This design was run with a modified .lib file in place of the original IHP SG13G2 PDK's. Gate delays, capacitances and power were changed (see the excerpt below), so these are not the results of the original IHP SG13G2. The PDK's .lef, .gds and wire RC files are unchanged.

===== src/rtl/rtport_tx.sv =====
// Buffered transmitter for the RTPort link: a small flit FIFO drained through a
// four-phase return-to-zero req/ack handshake, with a sent-flit counter and sticky protocol flag.
module rtport_tx #(
  parameter int WIDTH = 512,
  parameter int DEPTH = 4,
  parameter int CNT_W = 16
) (
  input  logic                       clk,
  input  logic                       rst,
  input  logic                       in_valid,
  output logic                       in_ready,
  input  logic [WIDTH-1:0]           in_data,
  output logic                       tx_req,
  output logic [WIDTH-1:0]           tx_data,
  input  logic                       tx_ack,
  output logic                       busy,
  output logic [$clog2(DEPTH+1)-1:0] level,
  output logic [CNT_W-1:0]           sent_count,
  output logic                       proto_err
);

  // state   | meaning
  // IDLE    | no flit on the link; waiting for FIFO data with ack low
  // REQ     | req high, tx_data valid; waiting for ack high
  // RELEASE | req low after ack; waiting for ack low before the next flit
  typedef enum logic [1:0] {IDLE, REQ, RELEASE} state_t;

  localparam int AW = (DEPTH > 1) ? $clog2(DEPTH) : 1;
  localparam int LW = $clog2(DEPTH + 1);

  state_t           state;
  logic [WIDTH-1:0] mem [DEPTH];
  logic [AW-1:0]    wr_ptr;
  logic [AW-1:0]    rd_ptr;
  logic             empty;
  logic             full;
  logic             push;
  logic             pop;

  assign empty    = (level == '0);
  assign full     = (level == LW'(DEPTH));
  assign push     = in_valid && !full;
  assign pop      = (state == REQ) && tx_ack;
  assign in_ready = !full;
  assign busy     = (state != IDLE) || !empty;

  // Storage is not reset; only pointers and occupancy define validity.
  always_ff @(posedge clk) begin
    if (push) mem[wr_ptr] <= in_data;
  end

  always_ff @(posedge clk or posedge rst) begin
    if (rst) begin
      wr_ptr <= '0;
      rd_ptr <= '0;
      level  <= '0;
    end else begin
      if (push) wr_ptr <= wr_ptr + AW'(1);
      if (pop)  rd_ptr <= rd_ptr + AW'(1);
      case ({push, pop})
        2'b10:   level <= level + LW'(1);
        2'b01:   level <= level - LW'(1);
        default: level <= level;
      endcase
    end
  end

  always_ff @(posedge clk or posedge rst) begin
    if (rst) begin
      state      <= IDLE;
      tx_req     <= 1'b0;
      tx_data    <= '0;
      sent_count <= '0;
      proto_err  <= 1'b0;
    end else begin
      case (state)
        IDLE: begin
          if (tx_ack) begin
            proto_err <= 1'b1;
          end else if (!empty) begin
            tx_data <= mem[rd_ptr];
            tx_req  <= 1'b1;
            state   <= REQ;
          end
        end
        REQ: begin
          if (tx_ack) begin
            tx_req     <= 1'b0;
            sent_count <= sent_count + CNT_W'(1);
            state      <= RELEASE;
          end
        end
        RELEASE: begin
          // The pop already advanced rd_ptr, so the head here is the next flit.
          if (!tx_ack) begin
            if (!empty) begin
              tx_data <= mem[rd_ptr];
              tx_req  <= 1'b1;
              state   <= REQ;
            end else begin
              state <= IDLE;
            end
          end
        end
        default: begin
          tx_req <= 1'b0;
          state  <= IDLE;
        end
      endcase
    end
  end

endmodule

===== config.mk =====
export PLATFORM = ihp-sg13g2
export DESIGN_NAME = rtport_tx
export DESIGN_NICKNAME = d
export VERILOG_FILES = /design/src/rtl/rtport_tx.sv
export SDC_FILE = /design/constraint.sdc
export NUM_CORES = 2
export LEC_CHECK = 0
export BUFFER_PORTS_ARGS = -buffer_cell sg13g2_buf_2
export CAP_MARGIN = 20
export CORE_ASPECT_RATIO = 1.1
export CORE_MARGIN = 18
export CORE_UTILIZATION = 45
export CTS_BUF_LIST = sg13g2_buf_2
export DETAILED_ROUTE_END_ITERATION = 8
export GPL_TIMING_DRIVEN = 0
export LIB_FILES = /design/modified/sg13g2_stdcell_typ_1p20V_25C.lib
export PLACE_DENSITY_LB_ADDON = 0.2
export SKIP_CTS_REPAIR_TIMING = 1
export SYNTH_ARGS = -nofsm -noshare
export SYNTH_HDL_FRONTEND = slang
export SYNTH_SLANG_ARGS = --single-unit

===== constraint.sdc =====
create_clock -name clk -period 16.8 [get_ports clk]
set_input_delay 0.84 -clock clk [delete_from_list [all_inputs] [get_ports clk]]
set_output_delay 0.84 -clock clk [all_outputs]
set_load 0.02 [all_outputs]

===== ihp-sg13g2_excerpts/config.mk =====
# From ihp-sg13g2/config.mk (excerpt)
# A value set with ?= is a default, which the design's own settings replace.
export DONT_USE_CELLS += \
sg13g2_lgcp_1 \
sg13g2_sighold \
sg13g2_slgcp_1 \
sg13g2_dfrbp_2
export CORE_MARGIN ?= 17.5
export PLACE_DENSITY ?= 0.65
export MIN_ROUTING_LAYER    ?= Metal2
export MAX_ROUTING_LAYER    ?= Metal5

===== ihp-sg13g2_excerpts/tech.lef =====
# From ihp-sg13g2/lef/sg13g2_tech.lef (excerpt)
LAYER Metal2
  TYPE ROUTING ;
  DIRECTION VERTICAL ;
  PITCH 0.48 ;
  WIDTH 0.20 ;
END Metal2
LAYER Metal3
  TYPE ROUTING ;
  DIRECTION HORIZONTAL ;
  PITCH 0.42 ;
  WIDTH 0.20 ;
END Metal3
LAYER Metal4
  TYPE ROUTING ;
  DIRECTION VERTICAL ;
  PITCH 0.48 ;
  WIDTH 0.20 ;
END Metal4
LAYER Metal5
  TYPE ROUTING ;
  DIRECTION HORIZONTAL ;
  PITCH 0.42 ;
  WIDTH 0.20 ;
END Metal5
# From ihp-sg13g2/lef/sg13g2_stdcell.lef (excerpt)
SITE CoreSite
  CLASS CORE ;
  SIZE 0.48 BY 3.78 ;
END CoreSite

===== ihp-sg13g2_excerpts/setRC.tcl =====
# From ihp-sg13g2/setRC.tcl (excerpt)
# kohm/um and pF/um, for estimates until the routed wires are extracted.
set_layer_rc -layer Metal2 -resistance 2.53519E-03 -capacitance 1.69121E-04
set_layer_rc -layer Metal3 -resistance 1.54329E-03 -capacitance 1.82832E-04
set_layer_rc -layer Metal4 -resistance 6.31424E-04 -capacitance 1.66454E-04
set_layer_rc -layer Metal5 -resistance 6.84051E-04 -capacitance 8.57431E-05
set_wire_rc -signal -resistance 2.07259E-03 -capacitance 1.73072E-04
set_wire_rc -clock -resistance 2.48603E-03 -capacitance 1.44812E-04

===== ihp-sg13g2_excerpts/modified/cells.lib =====
/* modified .lib: these are not the original PDK's values */
/* Excerpt of the modified library that the flow read. Cells: for some kinds of gate, the type with
   the most instances after synthesis. Some cells of the worst setup path after synthesis are
   included. Delay tables are given for some arcs of that path, cut to the rows and columns near its
   slews and loads. Where several tables fit an arc's edges, the slowest sets its delay; tables that
   set no delay on this path are left out. The other tables are samples, cut to their first index
   points. Other cells, attributes and tables are omitted. */
/* /design/modified/sg13g2_stdcell_typ_1p20V_25C.lib (modified) */
library (sg13g2_stdcell_typ_1p20V_25C) {
  delay_model : table_lookup;
  capacitive_load_unit (1,pf);
  leakage_power_unit : "1pW";
  time_unit : "1ns";
  voltage_unit : "1V";
  input_threshold_pct_fall : 50;
  input_threshold_pct_rise : 50;
  nom_voltage : 1.2;
  output_threshold_pct_fall : 50;
  output_threshold_pct_rise : 50;
  slew_lower_threshold_pct_fall : 20;
  slew_lower_threshold_pct_rise : 20;
  slew_upper_threshold_pct_fall : 80;
  slew_upper_threshold_pct_rise : 80;
  power_lut_template (POWER_7x7ds1) {
    variable_1 : input_transition_time;
    variable_2 : total_output_net_capacitance;
  }
  lu_table_template (TIMING_DELAY_7x7ds1) {
    variable_1 : input_net_transition;
    variable_2 : total_output_net_capacitance;
  }
  power_lut_template (passive_POWER_7x1ds1) {
    variable_1 : input_transition_time;
  }
  cell (sg13g2_a22oi_1) {
    area : 10.8486;
    cell_leakage_power : 126.367;
    pin (Y) {
      direction : "output";
      function : "!((A1*A2)+(B1*B2))";
      timing () {
        related_pin : "A1";
        timing_sense : negative_unate;
        timing_type : combinational;
        cell_rise (TIMING_DELAY_7x7ds1) {
          index_1 ("0.0186, 0.0966, 0.174");
          index_2 ("0.001, 0.0234, 0.039");
          values ( \
            "0.0519123, 0.178128, 0.264711", \
            "0.0787469, 0.210102, 0.297043", \
            "0.0947045, 0.236716, 0.324435" \
          );
        }
      }
    }
    pin (A1) {
      direction : "input";
      capacitance : 0.00310361;
    }
    pin (A2) {
      direction : "input";
      capacitance : 0.00309569;
    }
    pin (B1) {
      direction : "input";
      capacitance : 0.00303787;
    }
    pin (B2) {
      direction : "input";
      capacitance : 0.00301539;
    }
  }
  cell (sg13g2_and3_1) {
    area : 12.7008;
    cell_leakage_power : 175.994;
    pin (X) {
      direction : "output";
      function : "(A*B*C)";
      timing () {
        related_pin : "A";
        timing_sense : positive_unate;
        timing_type : combinational;
        cell_rise (TIMING_DELAY_7x7ds1) {
          index_1 ("0.0186, 0.0966");
          index_2 ("0.001, 0.0234, 0.039");
          values ( \
            "0.0979914, 0.180404, 0.228323", \
            "0.132653, 0.215622, 0.263855" \
          );
        }
      }
    }
    pin (A) {
      direction : "input";
      capacitance : 0.00215536;
    }
    pin (B) {
      direction : "input";
      capacitance : 0.00213725;
    }
    pin (C) {
      direction : "input";
      capacitance : 0.00214411;
    }
  }
  cell (sg13g2_buf_1) {
    area : 7.2576;
    cell_leakage_power : 89.3568;
    pin (X) {
      direction : "output";
      function : "A";
      internal_power () {
        related_pin : "A";
        rise_power (POWER_7x7ds1) {
          index_1 ("0.0186, 0.0966, 0.174");
          index_2 ("0.001, 0.0234, 0.039");
          values ( \
            "0.00617157, 0.00661437, 0.006603", \
            "0.00587849, 0.00624144, 0.00632438", \
            "0.00591952, 0.00618578, 0.00619509" \
          );
        }
      }
    }
    pin (A) {
      direction : "input";
      capacitance : 0.00192388;
    }
  }
  cell (sg13g2_buf_16) {
    area : 45.36;
    pin (X) {
      direction : "output";
      function : "A";
      timing () {
        related_pin : "A";
        timing_sense : positive_unate;
        timing_type : combinational;
        cell_rise (TIMING_DELAY_7x7ds1) {
          index_1 ("0.0186, 0.0966");
          index_2 ("0.001, 0.3744, 0.624");
          values ( \
            "0.0587681, 0.136439, 0.182703", \
            "0.0982905, 0.177215, 0.223381" \
          );
        }
      }
    }
    pin (A) {
      direction : "input";
      capacitance : 0.0144924;
    }
  }
  cell (sg13g2_buf_8) {
    area : 23.5872;
    pin (X) {
      direction : "output";
      function : "A";
      timing () {
        related_pin : "A";
        timing_sense : positive_unate;
        timing_type : combinational;
        cell_fall (TIMING_DELAY_7x7ds1) {
          index_1 ("0.0186, 0.0966");
          index_2 ("0.001, 0.1872");
          values ( \
            "0.0661928, 0.135013", \
            "0.105208, 0.175299" \
          );
        }
      }
    }
    pin (A) {
      direction : "input";
      capacitance : 0.00728091;
    }
  }
  cell (sg13g2_dfrbpq_1) {
    area : 48.9888;
    cell_leakage_power : 311.415;
    pin (Q) {
      direction : "output";
      function : "IQ";
      timing () {
        related_pin : "CLK";
        timing_sense : non_unate;
        timing_type : rising_edge;
        cell_rise (TIMING_DELAY_7x7ds1) {
          index_1 ("0.0186, 0.0966, 0.174");
          index_2 ("0.001, 0.0234, 0.039");
          values ( \
            "0.217274, 0.307963, 0.368172", \
            "0.269497, 0.360986, 0.421356", \
            "0.305177, 0.396498, 0.456853" \
          );
        }
      }
    }
    pin (CLK) {
      direction : "input";
      capacitance : 0.00282507;
      internal_power () {
        rise_power (passive_POWER_7x1ds1) {
          index_1 ("0.0186, 0.0966");
          values ( \
            "0.0111573, 0.0107671" \
          );
        }
      }
    }
    pin (D) {
      direction : "input";
      capacitance : 0.00144801;
    }
    pin (RESET_B) {
      direction : "input";
      capacitance : 0.00518839;
    }
    ff (IQ,IQN) {
      clear : "RESET_B'";
      clocked_on : "CLK";
      next_state : "D";
    }
  }
  cell (sg13g2_inv_1) {
    area : 5.4432;
    cell_leakage_power : 72.4537;
    pin (Y) {
      direction : "output";
      function : "!(A)";
      timing () {
        related_pin : "A";
        timing_sense : negative_unate;
        timing_type : combinational;
        cell_rise (TIMING_DELAY_7x7ds1) {
          index_1 ("0.0186, 0.0966, 0.174");
          index_2 ("0.001, 0.0234");
          values ( \
            "0.0191252, 0.0789541", \
            "0.0370451, 0.118462", \
            "0.0459971, 0.149758" \
          );
        }
      }
    }
    pin (A) {
      direction : "input";
      capacitance : 0.00358431;
    }
  }
  cell (sg13g2_mux2_1) {
    area : 18.144;
    cell_leakage_power : 145.34;
    pin (X) {
      direction : "output";
      function : "(!S*A0)+(S*A1)";
      timing () {
        related_pin : "S";
        timing_sense : negative_unate;
        timing_type : combinational;
        when : "(A0 * !A1)";
        cell_fall (TIMING_DELAY_7x7ds1) {
          index_1 ("0.0186, 0.0966");
          index_2 ("0.001, 0.0234");
          values ( \
            "0.20098, 0.296792", \
            "0.249388, 0.345096" \
          );
        }
      }
      internal_power () {
        related_pin : "S";
        rise_power (POWER_7x7ds1) {
          index_1 ("0.0186, 0.0966, 0.174");
          index_2 ("0.001, 0.0234");
          values ( \
            "0.0114367, 0.0119163", \
            "0.0113216, 0.0117769", \
            "0.0112823, 0.0116484" \
          );
        }
      }
    }
    pin (A0) {
      direction : "input";
      capacitance : 0.00250249;
    }
    pin (A1) {
      direction : "input";
      capacitance : 0.00259615;
    }
    pin (S) {
      direction : "input";
      capacitance : 0.00454528;
    }
  }
  cell (sg13g2_nand2_1) {
    area : 7.2576;
    cell_leakage_power : 56.0595;
    pin (Y) {
      direction : "output";
      function : "!(A*B)";
      timing () {
        related_pin : "A";
        timing_sense : negative_unate;
        timing_type : combinational;
        cell_rise (TIMING_DELAY_7x7ds1) {
          index_1 ("0.0186, 0.0966, 0.174");
          index_2 ("0.001, 0.0234, 0.039");
          values ( \
            "0.0258985, 0.0990207, 0.148309", \
            "0.0498244, 0.147645, 0.198692", \
            "0.0617644, 0.186171, 0.243315" \
          );
        }
      }
    }
    pin (A) {
      direction : "input";
      capacitance : 0.00256848;
    }
    pin (B) {
      direction : "input";
      capacitance : 0.00265053;
    }
  }
  cell (sg13g2_nor2_1) {
    area : 7.2576;
    cell_leakage_power : 45.6079;
    pin (Y) {
      direction : "output";
      function : "!(A+B)";
    }
    pin (A) {
      direction : "input";
      capacitance : 0.00322312;
    }
    pin (B) {
      direction : "input";
      capacitance : 0.0030942;
    }
  }
  cell (sg13g2_nor3_2) {
    area : 16.3296;
    pin (Y) {
      direction : "output";
      function : "!(A+B+C)";
      timing () {
        related_pin : "C";
        timing_sense : negative_unate;
        timing_type : combinational;
        cell_rise (TIMING_DELAY_7x7ds1) {
          index_1 ("0.0186, 0.0966");
          index_2 ("0.001, 0.0468, 0.078");
          values ( \
            "0.0490758, 0.268738, 0.414205", \
            "0.073699, 0.299809, 0.446036" \
          );
        }
      }
    }
    pin (A) {
      direction : "input";
      capacitance : 0.00610527;
    }
    pin (B) {
      direction : "input";
      capacitance : 0.00609691;
    }
    pin (C) {
      direction : "input";
      capacitance : 0.00590616;
    }
  }
  cell (sg13g2_o21ai_1) {
    area : 9.072;
    cell_leakage_power : 121.574;
    pin (Y) {
      direction : "output";
      function : "!((A1+A2)*B1)";
      timing () {
        related_pin : "B1";
        timing_sense : negative_unate;
        timing_type : combinational;
        when : "(!A1 * A2)";
        cell_fall (TIMING_DELAY_7x7ds1) {
          index_1 ("0.0186, 0.0966");
          index_2 ("0.001, 0.0234, 0.039");
          values ( \
            "0.0403029, 0.165556, 0.250384", \
            "0.0677407, 0.217675, 0.30378" \
          );
        }
      }
    }
    pin (A1) {
      direction : "input";
      capacitance : 0.00337155;
    }
    pin (A2) {
      direction : "input";
      capacitance : 0.0033406;
    }
    pin (B1) {
      direction : "input";
      capacitance : 0.00320963;
    }
  }
  cell (sg13g2_or2_1) {
    area : 9.072;
    cell_leakage_power : 63.1923;
    pin (X) {
      direction : "output";
      function : "(A+B)";
      timing () {
        related_pin : "A";
        timing_sense : positive_unate;
        timing_type : combinational;
        cell_rise (TIMING_DELAY_7x7ds1) {
          index_1 ("0.0186, 0.0966");
          index_2 ("0.001, 0.0234");
          values ( \
            "0.0721494, 0.156596", \
            "0.119719, 0.204836" \
          );
        }
      }
    }
    pin (A) {
      direction : "input";
      capacitance : 0.00219719;
    }
    pin (B) {
      direction : "input";
      capacitance : 0.00204444;
    }
  }
  cell (sg13g2_tiehi) {
    area : 7.2576;
    cell_leakage_power : 40.6463;
    pin (L_HI) {
      direction : "output";
      function : "1";
    }
  }
  cell (sg13g2_xnor2_1) {
    area : 14.5152;
    cell_leakage_power : 190.872;
    pin (Y) {
      direction : "output";
      function : "!(A^B)";
      timing () {
        related_pin : "A";
        timing_sense : non_unate;
        timing_type : combinational;
        cell_rise (TIMING_DELAY_7x7ds1) {
          index_1 ("0.0186, 0.0966, 0.174");
          index_2 ("0.001, 0.0234, 0.039");
          values ( \
            "0.0946492, 0.324362, 0.480844", \
            "0.142572, 0.380334, 0.537449", \
            "0.172342, 0.428679, 0.587151" \
          );
        }
      }
    }
    pin (A) {
      direction : "input";
      capacitance : 0.00500339;
    }
    pin (B) {
      direction : "input";
      capacitance : 0.0045286;
    }
  }
}

# results with the modified .lib
Cells and area after synthesis, for the excerpt's cell types
- instances and area (cell type ; count ; area of all instances (um2)):
    dfrbpq_1 ; 2587 ; 126734.0
    mux2_1 ; 2560 ; 46448.6
    buf_1 ; 584 ; 4238.4
    buf_8 ; 162 ; 3821.1
    buf_16 ; 133 ; 6032.9
    xnor2_1 ; 18 ; 261.3
    nand2_1 ; 10 ; 72.6
    inv_1 ; 7 ; 38.1
    nor2_1 ; 5 ; 36.3
    o21ai_1 ; 4 ; 36.3
    nor3_2 ; 3 ; 49.0
    and3_1 ; 2 ; 25.4
    a22oi_1 ; 2 ; 21.7
    or2_1 ; 2 ; 18.1
    tiehi ; 1 ; 7.3
    other types (18) ; 627 ; 20689.6
    total ; 6707 ; 208530.7

Slew, load and delay along the worst setup path after synthesis
OpenSTA, ideal clock, no wires.
- kind: input -> register
- input arrival: 0.8400 ns
- arc by arc (cell type ; timing arc ; edges ; slew at the input (ns) ; output load (pF) ; arc delay (ns) ; arrival at the output (ns)):
    buf_1 ; A -> X ; rise -> rise ; 0.0000 ; 0.0198 ; 0.1017 ; 0.9417
    o21ai_1 ; B1 -> Y ; rise -> fall ; 0.0938 ; 0.0072 ; 0.1077 ; 1.0494
    buf_8 ; A -> X ; fall -> fall ; 0.0862 ; 0.0297 ; 0.1108 ; 1.1602
    nor3_2 ; C -> Y ; fall -> rise ; 0.0302 ; 0.0074 ; 0.0836 ; 1.2438
    buf_8 ; A -> X ; rise -> rise ; 0.0920 ; 0.0369 ; 0.1110 ; 1.3548
    buf_16 ; A -> X ; rise -> rise ; 0.0366 ; 0.0812 ; 0.0846 ; 1.4394
    buf_16 ; A -> X ; rise -> rise ; 0.0364 ; 0.1032 ; 0.0891 ; 1.5285
    buf_16 ; A -> X ; rise -> rise ; 0.0420 ; 0.0459 ; 0.0800 ; 1.6085
    mux2_1 ; S -> X ; rise -> fall ; 0.0277 ; 0.0015 ; 0.2086 ; 1.8171
- arrival: 1.8171 ns
- required time: 16.6236 ns
- path slack: 14.8065 ns

# results with the modified .lib
==> metrics <==
P_leak=10400 nW; DR vias=65000; endpoints failing setup=0; Cell Area, Synth=0.209 mm2; first-pass GRT wire length=634000 um; final hold viol count=0; Worst-Margin Slew=0.556 ns; chip width=685 um; Residual DRC=0; most common cell after layout, fill and taps aside=dfrbpq_1; WL per Instance=39.7 um; post-synthesis compound-gate area fraction=0.0382%; main combinational cell family by area after synthesis=multiplexers; pins over their slew limit=0; max-fanout violation count=8; RSZ-0062 raised after global routing=no; grt total ovfl=0; PnR Total Power=25.2 mW; final net count=11600; R2R Path Start=level[0]; simple-gate share of the synthesized area=0.224%; Final Skew=0.0763 ns; CTS tree=done; register bit total from synthesis=2587; Yosys warning total=1; number of routed nets with antenna violations=0; Max Clk Rate=335 MHz; num rows=188; initial core utilization=45.3%; die height=750 um; Final TNS setup=0 ns; Cell variety after synth=33; required time of the critical path=15.96 ns; H-tree levels=7; IO Pins=1051; drt pass-1 iters=5; Initial DRC Count=2679; CP Class=flop to output port; area grow syn2layout=19.6%; layout cell share with drive strength beyond 1=16.2%; Num CTS Buffers=836; CP max FO=8; max-cap violation count=0; startpoint class of the critical path=flop; crit path DAT=2.14 ns; Peak VDD IR=1.80 mV; Worst-path clk slew=0.06 ns; min-delay src=proto_err; failing checks=fanout limit; xor and xnor fraction of the mapped netlist area=0.153%; result of the run=complete, but fails checks; HP Class=flop to flop; Vias/cell=5.70; maximum clock path buffer count=4; Placer Congestion=0.571; reg-to-reg slack, setup=14.39 ns; cell depth of the worst flop-to-flop path=10; initial antenna violation count=51; Post-Syn Area per Cell=31.1 um2; fin crit period=2.98 ns; Post-Syn Instances=6707; mux cell area share after synthesis=31.6%; register area share after synthesis=60.8%; GRT Total Usage=10.9%; crit path to=busy; vias in the first global route=71300; DRT Wirelength=453000 um; HPWL Detailed=346000 um; PortBufs=536; pin count of the biggest net entering global routing=17; Hold WS=0.404 ns; clk root buf=buf_2; worst reg2reg path endpoint=tx_data[321]; CP endpoint kind=output port; die area=0.514 mm2; most frequent cells in the layout=2587 x dfrbpq_1, 2560 x mux2_1, 2048 x tiehi, 1509 x buf_2, 1043 x buf_1; fin crit share=17.8%; core area=0.461 mm2; Clock Sinks=2587; Clock Latency Late Sink=1.04 ns; P per Cell Area=101 mW/mm2; Tapcells=0; worst setup path start=level[0]; final core utilization=54.1%; Rel. slew slack=77.8%
==> routing by layer <==
metal   global-route usage (%)  up-vias  wire, um
Metal5                       0        -       563
Metal4                  0.0538       86      3810
Metal3                    18.9      595    214000
Metal2                    25.0    30700    234000
Metal1                       -    33600         -
==> Yosys cell counts <==
cell	number	area (um2)
dfrbpq_1	2587	127000
mux2_1	2560	46400
buf_1	584	4240
mux4_1	512	19500
buf_8	162	3820
buf_16	133	6030
buf_2	68	617
xnor2_1	18	261
buf_4	15	218
nand2_1	10	72.6
inv_1	7	38.1
nand3_1	7	63.5
nor2_1	5	36.3
nor3_1	4	36.3
o21ai_1	4	36.3
xor2_1	4	58.1
nand4_1	3	32.7
nor3_2	3	49.0
a22oi_1	2	21.7
and3_1	2	25.4
and3_2	2	25.4
nand2b_1	2	18.1
nor2b_1	2	18.1
or2_1	2	18.1
a21o_1	1	12.7
a21oi_1	1	9.07
and4_1	1	14.5
nand3b_1	1	12.7
nor2_2	1	10.9
nor4_1	1	10.9
or2_2	1	10.9
or3_1	1	12.7
tiehi	1	7.26
==> power breakdown <==
| part | switching, mW | total [mW] | internal, mW |
|---|---|---|---|
| Combinational | 2.92 | 8.68 | 5.75 |
| Clock | 1.61 | 2.78 | 1.16 |
| Sequential | 1.03 | 13.7 | 12.7 |
==> critical path: stages (launching register included) <==
cell and delay [ns]:
dfrbpq_1 0.30, buf_16 0.11, or2_2 0.18, buf_8 0.09, nor2_2 0.17, nand2_1 0.14
buf_2 0.14
==> layout make-up <==
class | instances | area, um2
Clock buffer | 905 | 8210
Antenna cell | 5 | 27.2
Inverter | 7 | 38.1
Tie cell | 2048 | 14900
Timing Repair Buffer | 1509 | 16600
Buffer | 962 | 14900
Clock inverter | 229 | 1280
Sequential cell | 2587 | 127000
Multi-Input combinational cell | 3150 | 66800
Fill cell | 23400 | 211000
==> sequential cells by signal, summed over array words and instances (netlist names) <==
| register | flops |
|---|---|
| tx_data | 512 |
| proto_err | 1 |
| level | 3 |
| tx_req | 1 |
| state | 2 |
| sent_count | 16 |
| rd_ptr | 2 |
| mem | 2048 |
| wr_ptr | 2 |
==> how the worst min path moves through the flow <==
stage	to	slack [ns]	cells past startpoint
finish	proto_err	0.40	1
floorplan	tx_req	0.41	2
detailed placement	proto_err	0.38	1
CTS	state[1]	-0.19	3
global placement	proto_err	0.38	1
global route	state[1]	0.09	4
==> cell families after synthesis <==
kind of cell,Yosys count
muxes,3072
DFF,2587
buffers and inverters,969
and+or+nand+nor,48
xor gates and xnor gates,22
AOI/OAI and AO/OA,8
other,1
==> per-stage QoR <==
stage | setup slack, ns | instance area [um2] | std cells
5_1_grt | 13.40 | 249000 | 11400
2_1_floorplan | 6.55 | 223000 | 8754
3_5_place_dp | 13.22 | 232000 | 9749
4_1_cts | 13.60 | 241000 | 10900
6_report | 13.82 | 249000 | 11400
3_3_place_gp | -0.958 | 228000 | 9290
(Power assumes the default switching activity.)
